===== config.mk =====
export PLATFORM = ihp-sg13g2
export DESIGN_NAME = wts_noise_generator_nch
export DESIGN_NICKNAME = d
export VERILOG_FILES = /design/src/rtl/wts_noise_pkg.sv /design/src/rtl/wts_noise_lfsr.sv /design/src/rtl/wts_noise_generator_nch.sv
export SDC_FILE = /design/constraint.sdc
export NUM_CORES = 1
export LEC_CHECK = 0
export BUFFER_PORTS_ARGS = -buffer_cell sg13g2_buf_2
export CELL_PAD_IN_SITES_DETAIL_PLACEMENT = 0
export CELL_PAD_IN_SITES_GLOBAL_PLACEMENT = 1
export CORE_UTILIZATION = 45
export DETAILED_ROUTE_END_ITERATION = 8
export PLACE_DENSITY_LB_ADDON = 0.1
export SLEW_MARGIN = 20
export SYNTH_ARGS = -nofsm -noshare
export SYNTH_HDL_FRONTEND = slang
export SYNTH_HIERARCHICAL = 1
export SYNTH_SLANG_ARGS = --single-unit

===== constraint.sdc =====
create_clock -name clk -period 3.6 [get_ports clk]
set_clock_uncertainty 0.05 [all_clocks]
set_input_delay 0.18 -clock clk [delete_from_list [all_inputs] [get_ports clk]]
set_output_delay 0.18 -clock clk [all_outputs]
set_load 0.1 [all_outputs]

===== src/rtl/wts_noise_pkg.sv =====
// Shared constants and the LFSR step function for the wave table noise generators.
// Both periods use a 15-bit right-shift register with feedback into the top bit.
package wts_noise_pkg;

    localparam int LFSR_W = 15;
    localparam logic [LFSR_W-1:0] LFSR_SEED = 15'h0001;

    localparam int LONG_TAP  = 1;
    localparam int SHORT_TAP = 6;

    typedef enum logic {
        NOISE_MODE_LONG  = 1'b0,
        NOISE_MODE_SHORT = 1'b1
    } noise_mode_e;

    // Shift right by one; the new bit14 is bit0 xor the mode-selected tap.
    function automatic logic [LFSR_W-1:0] lfsr_step(
        input logic [LFSR_W-1:0] state,
        input noise_mode_e       mode
    );
        logic feedback;
        feedback = state[0] ^ ((mode == NOISE_MODE_SHORT) ? state[SHORT_TAP] : state[LONG_TAP]);
        return {feedback, state[LFSR_W-1:1]};
    endfunction

endpackage


===== src/rtl/wts_noise_lfsr.sv =====
// One noise generator: a reload divider clocked by the CPU timing slot tick,
// stepping a 15-bit LFSR whose period is selected by mode; reseed restarts both.
import wts_noise_pkg::*;

module wts_noise_lfsr #(
    parameter int FREQ_W = 5
) (
    input  logic              clk,
    input  logic              reset,
    input  logic              tick,
    input  logic              reseed,
    input  logic              mode,
    input  logic [FREQ_W-1:0] frequency,
    output logic              noise_bit
);

    logic [LFSR_W-1:0] lfsr;
    logic [FREQ_W-1:0] count;

    // NOTE: state registers use non-blocking assignments so every flop samples pre-edge values.
    always_ff @(posedge clk) begin
        if (reset) begin
            lfsr  <= LFSR_SEED;
            count <= '0;
        end else if (reseed) begin
            lfsr  <= LFSR_SEED;
            count <= frequency;
        end else if (tick) begin
            // The reload reads frequency only here, so a new value waits for the next step.
            if (count == '0) begin
                count <= frequency;
                lfsr  <= lfsr_step(lfsr, noise_mode_e'(mode));
            end else begin
                count <= count - 1'b1;
            end
        end
    end

    assign noise_bit = lfsr[0];

endmodule


===== src/rtl/wts_noise_generator_nch.sv =====
// NUM_NOISE independent noise generators plus a slot-multiplexed router that
// registers NUM_OUT noise bits for whichever wave channel is currently active.
import wts_noise_pkg::*;

module wts_noise_generator_nch #(
    parameter  int NUM_NOISE = 4,
    parameter  int NUM_CH    = 5,
    parameter  int NUM_OUT   = 2,
    parameter  int FREQ_W    = 5,
    parameter  int ACTIVE_W  = 3,
    localparam int SEL_W     = ($clog2(NUM_NOISE) < 1) ? 1 : $clog2(NUM_NOISE)
) (
    input  logic                              clk,
    input  logic                              reset,
    input  logic [ACTIVE_W-1:0]               active,
    input  logic [NUM_CH*NUM_OUT-1:0]         reg_noise_enable,
    input  logic [NUM_CH*NUM_OUT*SEL_W-1:0]   reg_noise_sel,
    input  logic [NUM_NOISE*FREQ_W-1:0]       reg_noise_frequency,
    input  logic [NUM_NOISE-1:0]              reg_noise_mode,
    input  logic [NUM_NOISE-1:0]              reg_noise_reseed,
    output logic [NUM_OUT-1:0]                noise,
    output logic [NUM_NOISE-1:0]              noise_raw
);

    localparam int PAD_W = 1 << SEL_W;

    logic              tick;
    logic [PAD_W-1:0]  gen_pad;
    logic [SEL_W-1:0]  sel;
    logic [NUM_OUT-1:0] noise_next;

    assign tick = (active == ACTIVE_W'(NUM_CH));

    for (genvar g = 0; g < NUM_NOISE; g++) begin : g_gen
        wts_noise_lfsr #(
            .FREQ_W (FREQ_W)
        ) u_lfsr (
            .clk       (clk),
            .reset     (reset),
            .tick      (tick),
            .reseed    (reg_noise_reseed[g]),
            .mode      (reg_noise_mode[g]),
            .frequency (reg_noise_frequency[g*FREQ_W +: FREQ_W]),
            .noise_bit (noise_raw[g])
        );
    end

    // Unpopulated select codes read as 1, so a select past NUM_NOISE yields a silent-high bit.
    always_comb begin
        gen_pad                = '1;
        gen_pad[NUM_NOISE-1:0] = noise_raw;
    end

    // NOTE: every always_comb output gets a default first, so no path can infer a latch.
    always_comb begin
        noise_next = noise;
        sel        = '0;
        for (int c = 0; c < NUM_CH; c++) begin
            if (active == ACTIVE_W'(c)) begin
                for (int o = 0; o < NUM_OUT; o++) begin
                    sel           = reg_noise_sel[(c*NUM_OUT + o)*SEL_W +: SEL_W];
                    noise_next[o] = reg_noise_enable[c*NUM_OUT + o] ? gen_pad[sel] : 1'b1;
                end
            end
        end
    end

    always_ff @(posedge clk) begin
        if (reset) begin
            noise <= '1;
        end else begin
            noise <= noise_next;
        end
    end

endmodule


==> flow_metrics.env, run 1 <==
export IMPL_track_usage_pct=6.86
export IMPL_synth_top_area_share_pct=49.3
export IMPL_slew_headroom_pct=87.0
export IMPL_fin_ws_ps=2110
export IMPL_violations="fanout limit"
export IMPL_core_area_sq_mm=0.0177
export IMPL_synthToLayoutAreaGrowth_pct=19.7
export IMPL_viasPerCell=5.39
export IMPL_dp_slack_ps=1780
export IMPL_drt_initial_drc_count=143
export IMPL_cts_tree="built"
export IMPL_globalplace_congestion=0.498
export IMPL_synth_top_cell_by_area="dfrbpq_1"
export IMPL_overflow=0
export IMPL_firstDrtPassIters=4
export IMPL_startpoint_type="input pin"
export IMPL_grt_max_degree=17
export IMPL_dp_hpwl_mm=10.8
export IMPL_hold_depth=3
export IMPL_num_io_pins=69
export IMPL_fin_crit_sh_pct=41.3
export IMPL_numCtsBuffers=17
export IMPL_dieArea_sq_mm=0.0288
export IMPL_final_util_pct=55.1
export IMPL_hold_path_startpoint="reg_noise_frequency[7]"
export IMPL_avgSynthCellArea_sq_um=16.6
export IMPL_crit_path_start="active[2]"
export IMPL_status="finished, violations left"
export IMPL_drv_fanout=1
export IMPL_drc=0
export IMPL_drt_wirelength_per_cell_um=20.5
export IMPL_antenna_found_initial=0
export IMPL_critPathMaxFanout=8
export IMPL_routed_wl_mm=14.0
export IMPL_synth_cell_type_count=30
export IMPL_ys_warn_count=7
export IMPL_grt_pass1_vias=3890
export IMPL_ys_ff_latch=82
export IMPL_root_buffer="buf_4"
export IMPL_die_h_um=170
export IMPL_ys_seq_area_share_pct=49.3
export IMPL_max_slew_worst_pin_slew_ps=326
export IMPL_reg2reg_from="g_gen[2].u_lfsr/count[3]"
export IMPL_grt_setup_unrepaired="false"
export IMPL_max_cap_violations=0
export IMPL_tns_ps=0
export IMPL_ctsLongestPathBuffers=2
export IMPL_syn_inst=490
export IMPL_synth_area_top_cells="dfrbpq_1, nand2_1, a21oi_1"
export IMPL_yosys_most_used_dff="dfrbpq_1"
export IMPL_hold_viol_final=0
export IMPL_fmax_ghz=0.672
export IMPL_clkSlewWorstSetupHoldPaths_ps=40
export IMPL_rows=35
export IMPL_setup_violations=0
export IMPL_cp_end_kind="flip-flop"
export IMPL_start_util_pct=46.0
export IMPL_worstRegToRegCells=6
export IMPL_crit_type="input pin to flip-flop"
export IMPL_p_leak_uw=0.537
export IMPL_yosysMostFrequentCell="nand2_1"
export IMPL_power_density_mw_per_mm2=206
export IMPL_htree_levels=4
export IMPL_ys_top_cells_by_count="nand2_1, dfrbpq_1, a21oi_1"
export IMPL_post_route_min_period_ps=1490
export IMPL_hp_class="input pin to flip-flop"
export IMPL_cts_sinks=82
export IMPL_peakVddDrop_mv=2.11
export IMPL_layout_drive_gt1_share_pct=15.0
export IMPL_clock_latency_ps=330
export IMPL_synth_area_sq_mm=0.00815
export IMPL_required_ps=3760
export IMPL_nNetsFinal=732
export IMPL_worstPathArrival_ps=1650
export IMPL_num_vias=3669
export IMPL_slew_violations=0
export IMPL_grt_pass1_wl_mm=23.1
export IMPL_ant_nets=0
export IMPL_io_buffers=68
export IMPL_n_tap_cell=0
export IMPL_antenna_cells=0
export IMPL_die_w_um=170
-- state kept, by name, indices dropped and copies added, names as in the netlist --
signal,cells
noise,2
g_gen.u_lfsr/count,20
g_gen.u_lfsr/lfsr,60
-- per-layer routing --
metal,GRT usage [%],wire length [um],vias up
Metal1,-,-,2027
Metal2,16.5,7280,1615
Metal3,11.5,6580,27
Metal4,0,98,0
Metal5,0,0,-
-- cells in the final DEF (no fill, tap or decap), types with 10 or more instances in the layout --
| master | instances |
|---|---|
| nand2_1 | 124 |
| buf_1 | 30 |
| nand2b_1 | 22 |
| nor2_1 | 15 |
| nor2b_1 | 10 |
| inv_1 | 23 |
| buf_8 | 16 |
| or2_1 | 12 |
| a21oi_1 | 78 |
| buf_2 | 68 |
| mux2_1 | 11 |
| tiehi | 82 |
| o21ai_1 | 28 |
| dfrbpq_1 | 82 |
-- stage by stage --
| stage | total power, uW | area [sq um] | hold WS (ps) | cells |
|---|---|---|---|---|
| 6_report | 2010 | 9760 | 16.5 | 681 |
| 5_1_grt | 2080 | 9760 | 0.229 | 681 |
| 4_1_cts | 2020 | 9760 | 1.89 | 681 |
| 3_5_place_dp | 1410 | 9140 | 233 | 641 |
| 3_3_place_gp | 1410 | 9140 | 226 | 641 |
| 2_1_floorplan | 1370 | 8710 | 183 | 567 |
-- logic make-up (layout without fill, tap and decap cells) --
group / after synthesis / after routing / synth area share, %
compound gates: 117 / 117 / 13.6
xor+xnor: 4 / 4 / 0.712
buf+inv: 34 / 148 / 5.63
flops: 82 / 82 / 49.3
mux: 20 / 20 / 6.66
other cells: 5 / 82 / 0.445
simple gates: 228 / 228 / 23.6
-- report_power, final --
group,switching [uW],internal [uW]
Sequential,11.7,1240
Combinational,81.2,68.8
Clock,252,347
Total,345,1660
-- path summary, 6_finish.rpt --
kind,end,slack [ps]
worst max-delay path,g_gen[1].u_lfsr/lfsr[6],2110
worst min-delay path,g_gen[1].u_lfsr/count[2],20
worst max register to register,g_gen[2].u_lfsr/lfsr[0],2230
worst min register to register,g_gen[2].u_lfsr/lfsr[3],250
-- what timing repair did --
| item | in CTS | in global routing |
|---|---|---|
| setup buffers | 0 | 0 |
| endpoints found under the setup margin | 0 | 0 |
| hold buffers | 9 | 0 |
| gates resized for setup | 0 | 0 |
| endpoints found under the hold margin | 9 | 0 |
-- critical path: stages --
cell	delay, ps
buf_2	100
nand2b_1	100
nor2_1	170
buf_1	190
buf_1	180
and3_1	170
buf_1	170
buf_1	210
nand2_1	100
a21oi_1	70
-- final cells by class --
cell class | count | area, sq um
inverters | 10 | 59.9
tie cells | 82 | 595
clock buffers | 17 | 392
multi-input cells | 369 | 3640
flip-flops and latches | 82 | 4020
clock inverters | 14 | 76.2
repair buffers | 107 | 982
fillers | 1011 | 7960
Note: power is estimated with default switching activity, not from simulation.
==> run 2, diff against run 1 <==
Settings changed: ABC_AREA from default to 1, CORE_UTILIZATION 45 to 41.
Clock period 3.6 ns to 1.2 ns, I/O delays scaled along.
==> run 2 against run 1 <==
Effect of this change: the run still ends with fanout limit unresolved; clock-buffer cell count is the same; final cell count grew 22%; die area grew 13%; combinational power grew to 4.3 times the previous value; register-to-register slack lost 2100 ps; design area grew 13%; non-clock buffer count grew 35; sequential power grew to 3.0 times the previous value; clock power grew to 4.9 times the previous value; first-iteration DRC count grew 13%; via count grew 13%; flip-flop and latch count is the same; largest power group unchanged.
==> flow_metrics.env, run 2 <==
export IMPL_status="finished, violations left"
export IMPL_violations="fanout limit"
export IMPL_crit_family="simple AND/OR/NAND/NOR gates"
export IMPL_synth_area_top_cells="dfrbpq_1, nor2_1, o21ai_1"
export IMPL_synth_area_sq_mm=0.00867
export IMPL_io_buffers=68
export IMPL_largestRegisters="g_gen.u_lfsr/lfsr (60), g_gen.u_lfsr/count (20), noise (2)"
export IMPL_dpl_cell_count=772
export IMPL_overflow=0
export IMPL_max_slew_worst_pin_slew_ps=273
export IMPL_htree_levels=4
export IMPL_num_vias=4137
export IMPL_final_common_cell="nor2_1"
export IMPL_synth_top_area_share_pct=46.3
export IMPL_crit_type="flip-flop to flip-flop"
export IMPL_r2r_setup_slack_ps=110
export IMPL_regArea_sq_mm=0.00402
export IMPL_n_tap_cell=0
export IMPL_clkSlewWorstSetupHoldPaths_ps=30
export IMPL_dp_hpwl_mm=12.6
export IMPL_track_usage_pct=6.74
export IMPL_ant_nets=0
export IMPL_rows=38
export IMPL_power_density_mw_per_mm2=675
export IMPL_yosysMostFrequentCell="nor2_1"
export IMPL_core_area_sq_mm=0.0208
export IMPL_largest_reg_flops=60
export IMPL_avgSynthCellArea_sq_um=14.5
export IMPL_crit_chain="inv_1 -> nand4_1 -> nor2b_2 -> buf_2 -> inv_8 -> buf_2 -> nor2_1 -> nor2_1"
export IMPL_path_depth=8
export IMPL_multi_input_area_sq_mm=0.00371
export IMPL_tns_ps=0
export IMPL_slowest_delay_ps=190
export IMPL_drt_initial_drc_count=161
export IMPL_nFillCells=1230
export IMPL_syn_inst=596
export IMPL_synth_cell_type_count=24
export IMPL_setup_violations=0
export IMPL_crit_path_start="g_gen[0].u_lfsr/count[2]"
export IMPL_slew_violations=0
export IMPL_final_area_sq_mm=0.0110
export IMPL_fin_hold_ws_ps=13.0
export IMPL_routed_wl_mm=16.0
export IMPL_num_io_pins=69
export IMPL_cts_tree="built"
export IMPL_firstDrtPassIters=6
export IMPL_grt_pass1_wl_mm=25.7
export IMPL_synth_top_cell_by_area="dfrbpq_1"
export IMPL_layout_cells_most_common_list="nor2_1, nand2_1, tiehi, o21ai_1, dfrbpq_1"
export IMPL_post_route_min_period_ps=1090
export IMPL_grt_max_degree=17
export IMPL_final_util_pct=52.9
export IMPL_viasPerCell=4.98
export IMPL_endpoint="g_gen[0].u_lfsr/lfsr[4]"
export IMPL_worstRegToRegCells=8
export IMPL_r2r_end="g_gen[0].u_lfsr/lfsr[4]"
export IMPL_reg2reg_from="g_gen[0].u_lfsr/count[2]"
export IMPL_ys_ff_latch=82
export IMPL_fmax_ghz=0.920
export IMPL_worstPathArrival_ps=1210
export IMPL_cts_sinks=82
export IMPL_ys_top_cells_by_count="nor2_1, nand2_1, dfrbpq_1"
export IMPL_ys_seq_area_share_pct=46.3
export IMPL_cp_end_kind="flip-flop"
export IMPL_peakVddDrop_mv=36.7
export IMPL_drv_fanout=1
export IMPL_max_cap_violations=0
export IMPL_fin_crit_sh_pct=90.6
export IMPL_ys_warn_count=7
export IMPL_slew_headroom_pct=89.1
export IMPL_drc=0
export IMPL_grt_pass1_vias=4346
export IMPL_hp_class="input pin to flip-flop"
export IMPL_layout_drive_gt1_share_pct=17.6
export IMPL_numCtsBuffers=17
export IMPL_ctsLongestPathBuffers=2
export IMPL_die_h_um=180
export IMPL_hold_viol_final=0
export IMPL_globalplace_congestion=0.531
export IMPL_placed_area_sq_mm=0.00976
export IMPL_dieArea_sq_mm=0.0325
export IMPL_startpoint_type="flip-flop"
export IMPL_synthToLayoutAreaGrowth_pct=27.2
export IMPL_crit_path_top_delay_cell="dfrbpq_1"
export IMPL_root_buffer="buf_8"
export IMPL_regMostFlops="g_gen.u_lfsr/lfsr"
export IMPL_critPathMaxFanout=8
export IMPL_cp_num_buf_inv=4
export IMPL_antenna_cells=0
export IMPL_die_w_um=180
export IMPL_drt_wirelength_per_cell_um=19.3
export IMPL_nNetsFinal=881
export IMPL_finalNonFillerCells=830
export IMPL_required_ps=1330
export IMPL_start_util_pct=41.6
export IMPL_yosys_most_used_dff="dfrbpq_1"
export IMPL_antenna_found_initial=0
export IMPL_clock_latency_ps=300
export IMPL_p_leak_uw=0.672
run 2: kinds of logic after synthesis:
kind of cell / Yosys count / synth area share, %
AND/OR/NAND/NOR: 302 / 28.7
AO/OA/AOI/OAI: 115 / 12.0
buffers and inverters: 80 / 10.5
other: 5 / 0.419
flip-flops: 82 / 46.3
XOR/XNOR: 12 / 2.01
run 2: worst min-delay path, cell delays in order:
cell and delay [ps]:
buf_2 60, inv_1 30, nand2_1 60, nand2_1 50
a21oi_1 60
run 2: power by group:
group / total, uW / switching, uW / internal [uW]
combinational: 648 / 365 / 282
clock: 2960 / 928 / 2030
sequential: 3840 / 46.7 / 3790
run 2: layout make-up:
class,instances,area share [%]
clock buffer,17,6.80
clock inverter,14,0.691
inverter,64,3.80
multi-input combinational,429,33.6
sequential,82,36.5
tie,82,5.40
timing repair buffer,142,13.2
run 2: how the worst min path moves through the flow:
stage,depth (start not counted),from,end
final,5,reg_noise_frequency[13],g_gen[2].u_lfsr/count[3]
after global routing,5,reg_noise_frequency[13],g_gen[2].u_lfsr/count[3]
after CTS,5,reg_noise_frequency[13],g_gen[2].u_lfsr/count[3]
after detailed placement,3,reg_noise_frequency[4],g_gen[0].u_lfsr/count[4]
after global placement,3,reg_noise_frequency[4],g_gen[0].u_lfsr/count[4]
after floorplan,1,reset,g_gen[0].u_lfsr/count[3]
run 2: routing by layer:
metal	global-route usage (%)	part of all wire, %	routed length (um)	vias to the layer above
Metal1	-	-	-	2352
Metal2	15.8	53	8480	1757
Metal3	11.6	47	7480	28
Metal4	0	0.44	70	0
Metal5	0	0	0	-
run 2: stage by stage:
stage	total power [uW]	worst slack [ps]
6_report	7440	113
5_1_grt	7690	-10.0
4_1_cts	7500	21.4
3_5_place_dp	4470	-20.2
3_3_place_gp	4460	26.7
2_1_floorplan	4280	2.24
run 2: what timing repair did:
item,4_1_cts,5_1_grt
hold endpoints to repair,23,0
setup buffers,0,4
hold buffers,23,0
setup endpoints to repair,0,30
resized for setup,0,3
==> run 3, diff against run 2 <==
Settings changed: CELL_PAD_IN_SITES_DETAIL_PLACEMENT 0 to default, CELL_PAD_IN_SITES_GLOBAL_PLACEMENT 1 to default, CORE_UTILIZATION 41 to 45, PLACE_DENSITY from default to 0.68, PLACE_DENSITY_LB_ADDON 0.1 to default.
==> run 3 against run 2 <==
Effect of this change: critical path type unchanged; power down 15%; first-iteration DRC count decreased by 3.1%; hold slack worse by 2.6 ps; fmax is 2.1% lower; setup slack worse by 23 ps; the flow still finishes with violations (fanout limit); highest routed layer unchanged; die area down 7.2%; critical path depth down 1.
==> flow_metrics.env, run 3 (same netlist as run 2, synthesis figures left out) <==
export IMPL_worstPathArrival_ps=1270
export IMPL_max_slew_worst_pin_slew_ps=333
export IMPL_firstDrtPassIters=4
export IMPL_regMostFlops="g_gen.u_lfsr/lfsr"
export IMPL_cp_end_kind="flip-flop"
export IMPL_rows=36
export IMPL_violations="fanout limit"
export IMPL_crit_type="flip-flop to flip-flop"
export IMPL_tns_ps=0
export IMPL_drc=0
export IMPL_setup_violations=0
export IMPL_largest_reg_flops=60
export IMPL_viasPerCell=5.14
export IMPL_fin_hold_ws_ps=10.4
export IMPL_layout_cells_most_common_list="nor2_1, nand2_1, tiehi, o21ai_1, buf_2"
export IMPL_reg2reg_from="g_gen[2].u_lfsr/count[1]"
export IMPL_grt_pass1_wl_mm=25.2
export IMPL_hold_viol_final=0
export IMPL_ant_nets=0
export IMPL_antenna_cells=0
export IMPL_peakVddDrop_mv=11.9
export IMPL_globalplace_congestion=0.508
export IMPL_cts_sinks=82
export IMPL_synthToLayoutAreaGrowth_pct=24.0
export IMPL_status="finished, violations left"
export IMPL_power_uw=6290
export IMPL_fin_crit_sh_pct=92.5
export IMPL_hold_path_startpoint="reset"
export IMPL_antenna_found_initial=0
export IMPL_routed_wl_mm=15.5
export IMPL_cts_tree="built"
export IMPL_die_h_um=174
export IMPL_slew_violations=0
export IMPL_startpoint_type="flip-flop"
export IMPL_largestRegisters="g_gen.u_lfsr/lfsr (60), g_gen.u_lfsr/count (20), noise (2)"
export IMPL_n_tap_cell=0
export IMPL_overflow=0
export IMPL_clkSlewWorstSetupHoldPaths_ps=40
export IMPL_clock_latency_ps=340
export IMPL_final_util_pct=57.1
export IMPL_grt_pass1_vias=4249
export IMPL_track_usage_pct=7.06
export IMPL_post_route_min_period_ps=1110
export IMPL_numCtsBuffers=17
export IMPL_power_density_mw_per_mm2=585
export IMPL_dieArea_sq_mm=0.0302
export IMPL_die_w_um=174
export IMPL_grt_max_degree=17
export IMPL_critPathMaxFanout=7
export IMPL_required_ps=1360
export IMPL_io_buffers=68
export IMPL_drt_initial_drc_count=156
export IMPL_core_area_sq_mm=0.0188
export IMPL_slew_headroom_pct=86.7
export IMPL_hp_class="input pin to flip-flop"
export IMPL_ctsLongestPathBuffers=2
export IMPL_num_vias=4270
export IMPL_dp_hpwl_mm=12.1
export IMPL_nNetsFinal=880
export IMPL_drv_fanout=1
export IMPL_fmax_ghz=0.901
export IMPL_hold_depth=3
export IMPL_worstRegToRegCells=7
export IMPL_layout_drive_gt1_share_pct=18.9
export IMPL_htree_levels=4
export IMPL_max_cap_violations=0
export IMPL_final_common_cell="nor2_1"
export IMPL_p_leak_uw=0.567
export IMPL_drt_wirelength_per_cell_um=18.6
export IMPL_num_io_pins=69
export IMPL_root_buffer="buf_4"
export IMPL_crit_path_start="g_gen[2].u_lfsr/count[1]"
export IMPL_start_util_pct=46.1
## run 3: worst paths after layout
kind / end / slack, ps
max: g_gen[2].u_lfsr/lfsr[1] / 90
min: g_gen[3].u_lfsr/count[3] / 10
max reg2reg: g_gen[2].u_lfsr/lfsr[1] / 90
min reg2reg: g_gen[0].u_lfsr/lfsr[11] / 250
## run 3: per-layer routing
| metal | vias to the layer above | global-route usage [%] | routed length [um] |
|---|---|---|---|
| Metal5 | - | 0 | 0 |
| Metal1 | 2353 | - | - |
| Metal4 | 0 | 0.299 | 533 |
| Metal3 | 85 | 10.8 | 6460 |
| Metal2 | 1832 | 18.0 | 8480 |
## run 3: power by group
part	internal, uW	switching [uW]
registers	3790	46.9
logic	293	368
clock network	1050	748
## run 3: final cells by class
class | instances | area, sq um
Timing Repair Buffer | 141 | 1520
Tie cell | 82 | 595
Fill cell | 1035 | 8060
Inverter | 64 | 419
Multi-Input combinational cell | 429 | 3710
Sequential cell | 82 | 4030
Clock inverter | 14 | 76.2
Clock buffer | 18 | 399
## run 3: worst max-delay path, cell delays in order, from the launching register on
cell	delay, ps
dfrbpq_1	200
nor2_2	70
nand4_1	180
nor2b_2	90
buf_8	100
buf_1	150
o21ai_1	80
nor2_1	70
## run 3: repair_timing
| item | 4_1_cts | 5_1_grt |
|---|---|---|
| setup buffers | 0 | 3 |
| hold buffers | 26 | 1 |
| endpoints found under the setup margin | 0 | 42 |
| gates resized for setup | 0 | 13 |
| endpoints found under the hold margin | 25 | 1 |
## run 3: metrics by stage
stage,cell area [sq um],worst slack (ps),instances
after floorplan,9230,2.24,673
after global placement,9760,47.5,768
after detailed placement,9760,35.0,768
after CTS,10700,9.40,826
after global routing,10800,-11.3,830
final,10800,89.7,830
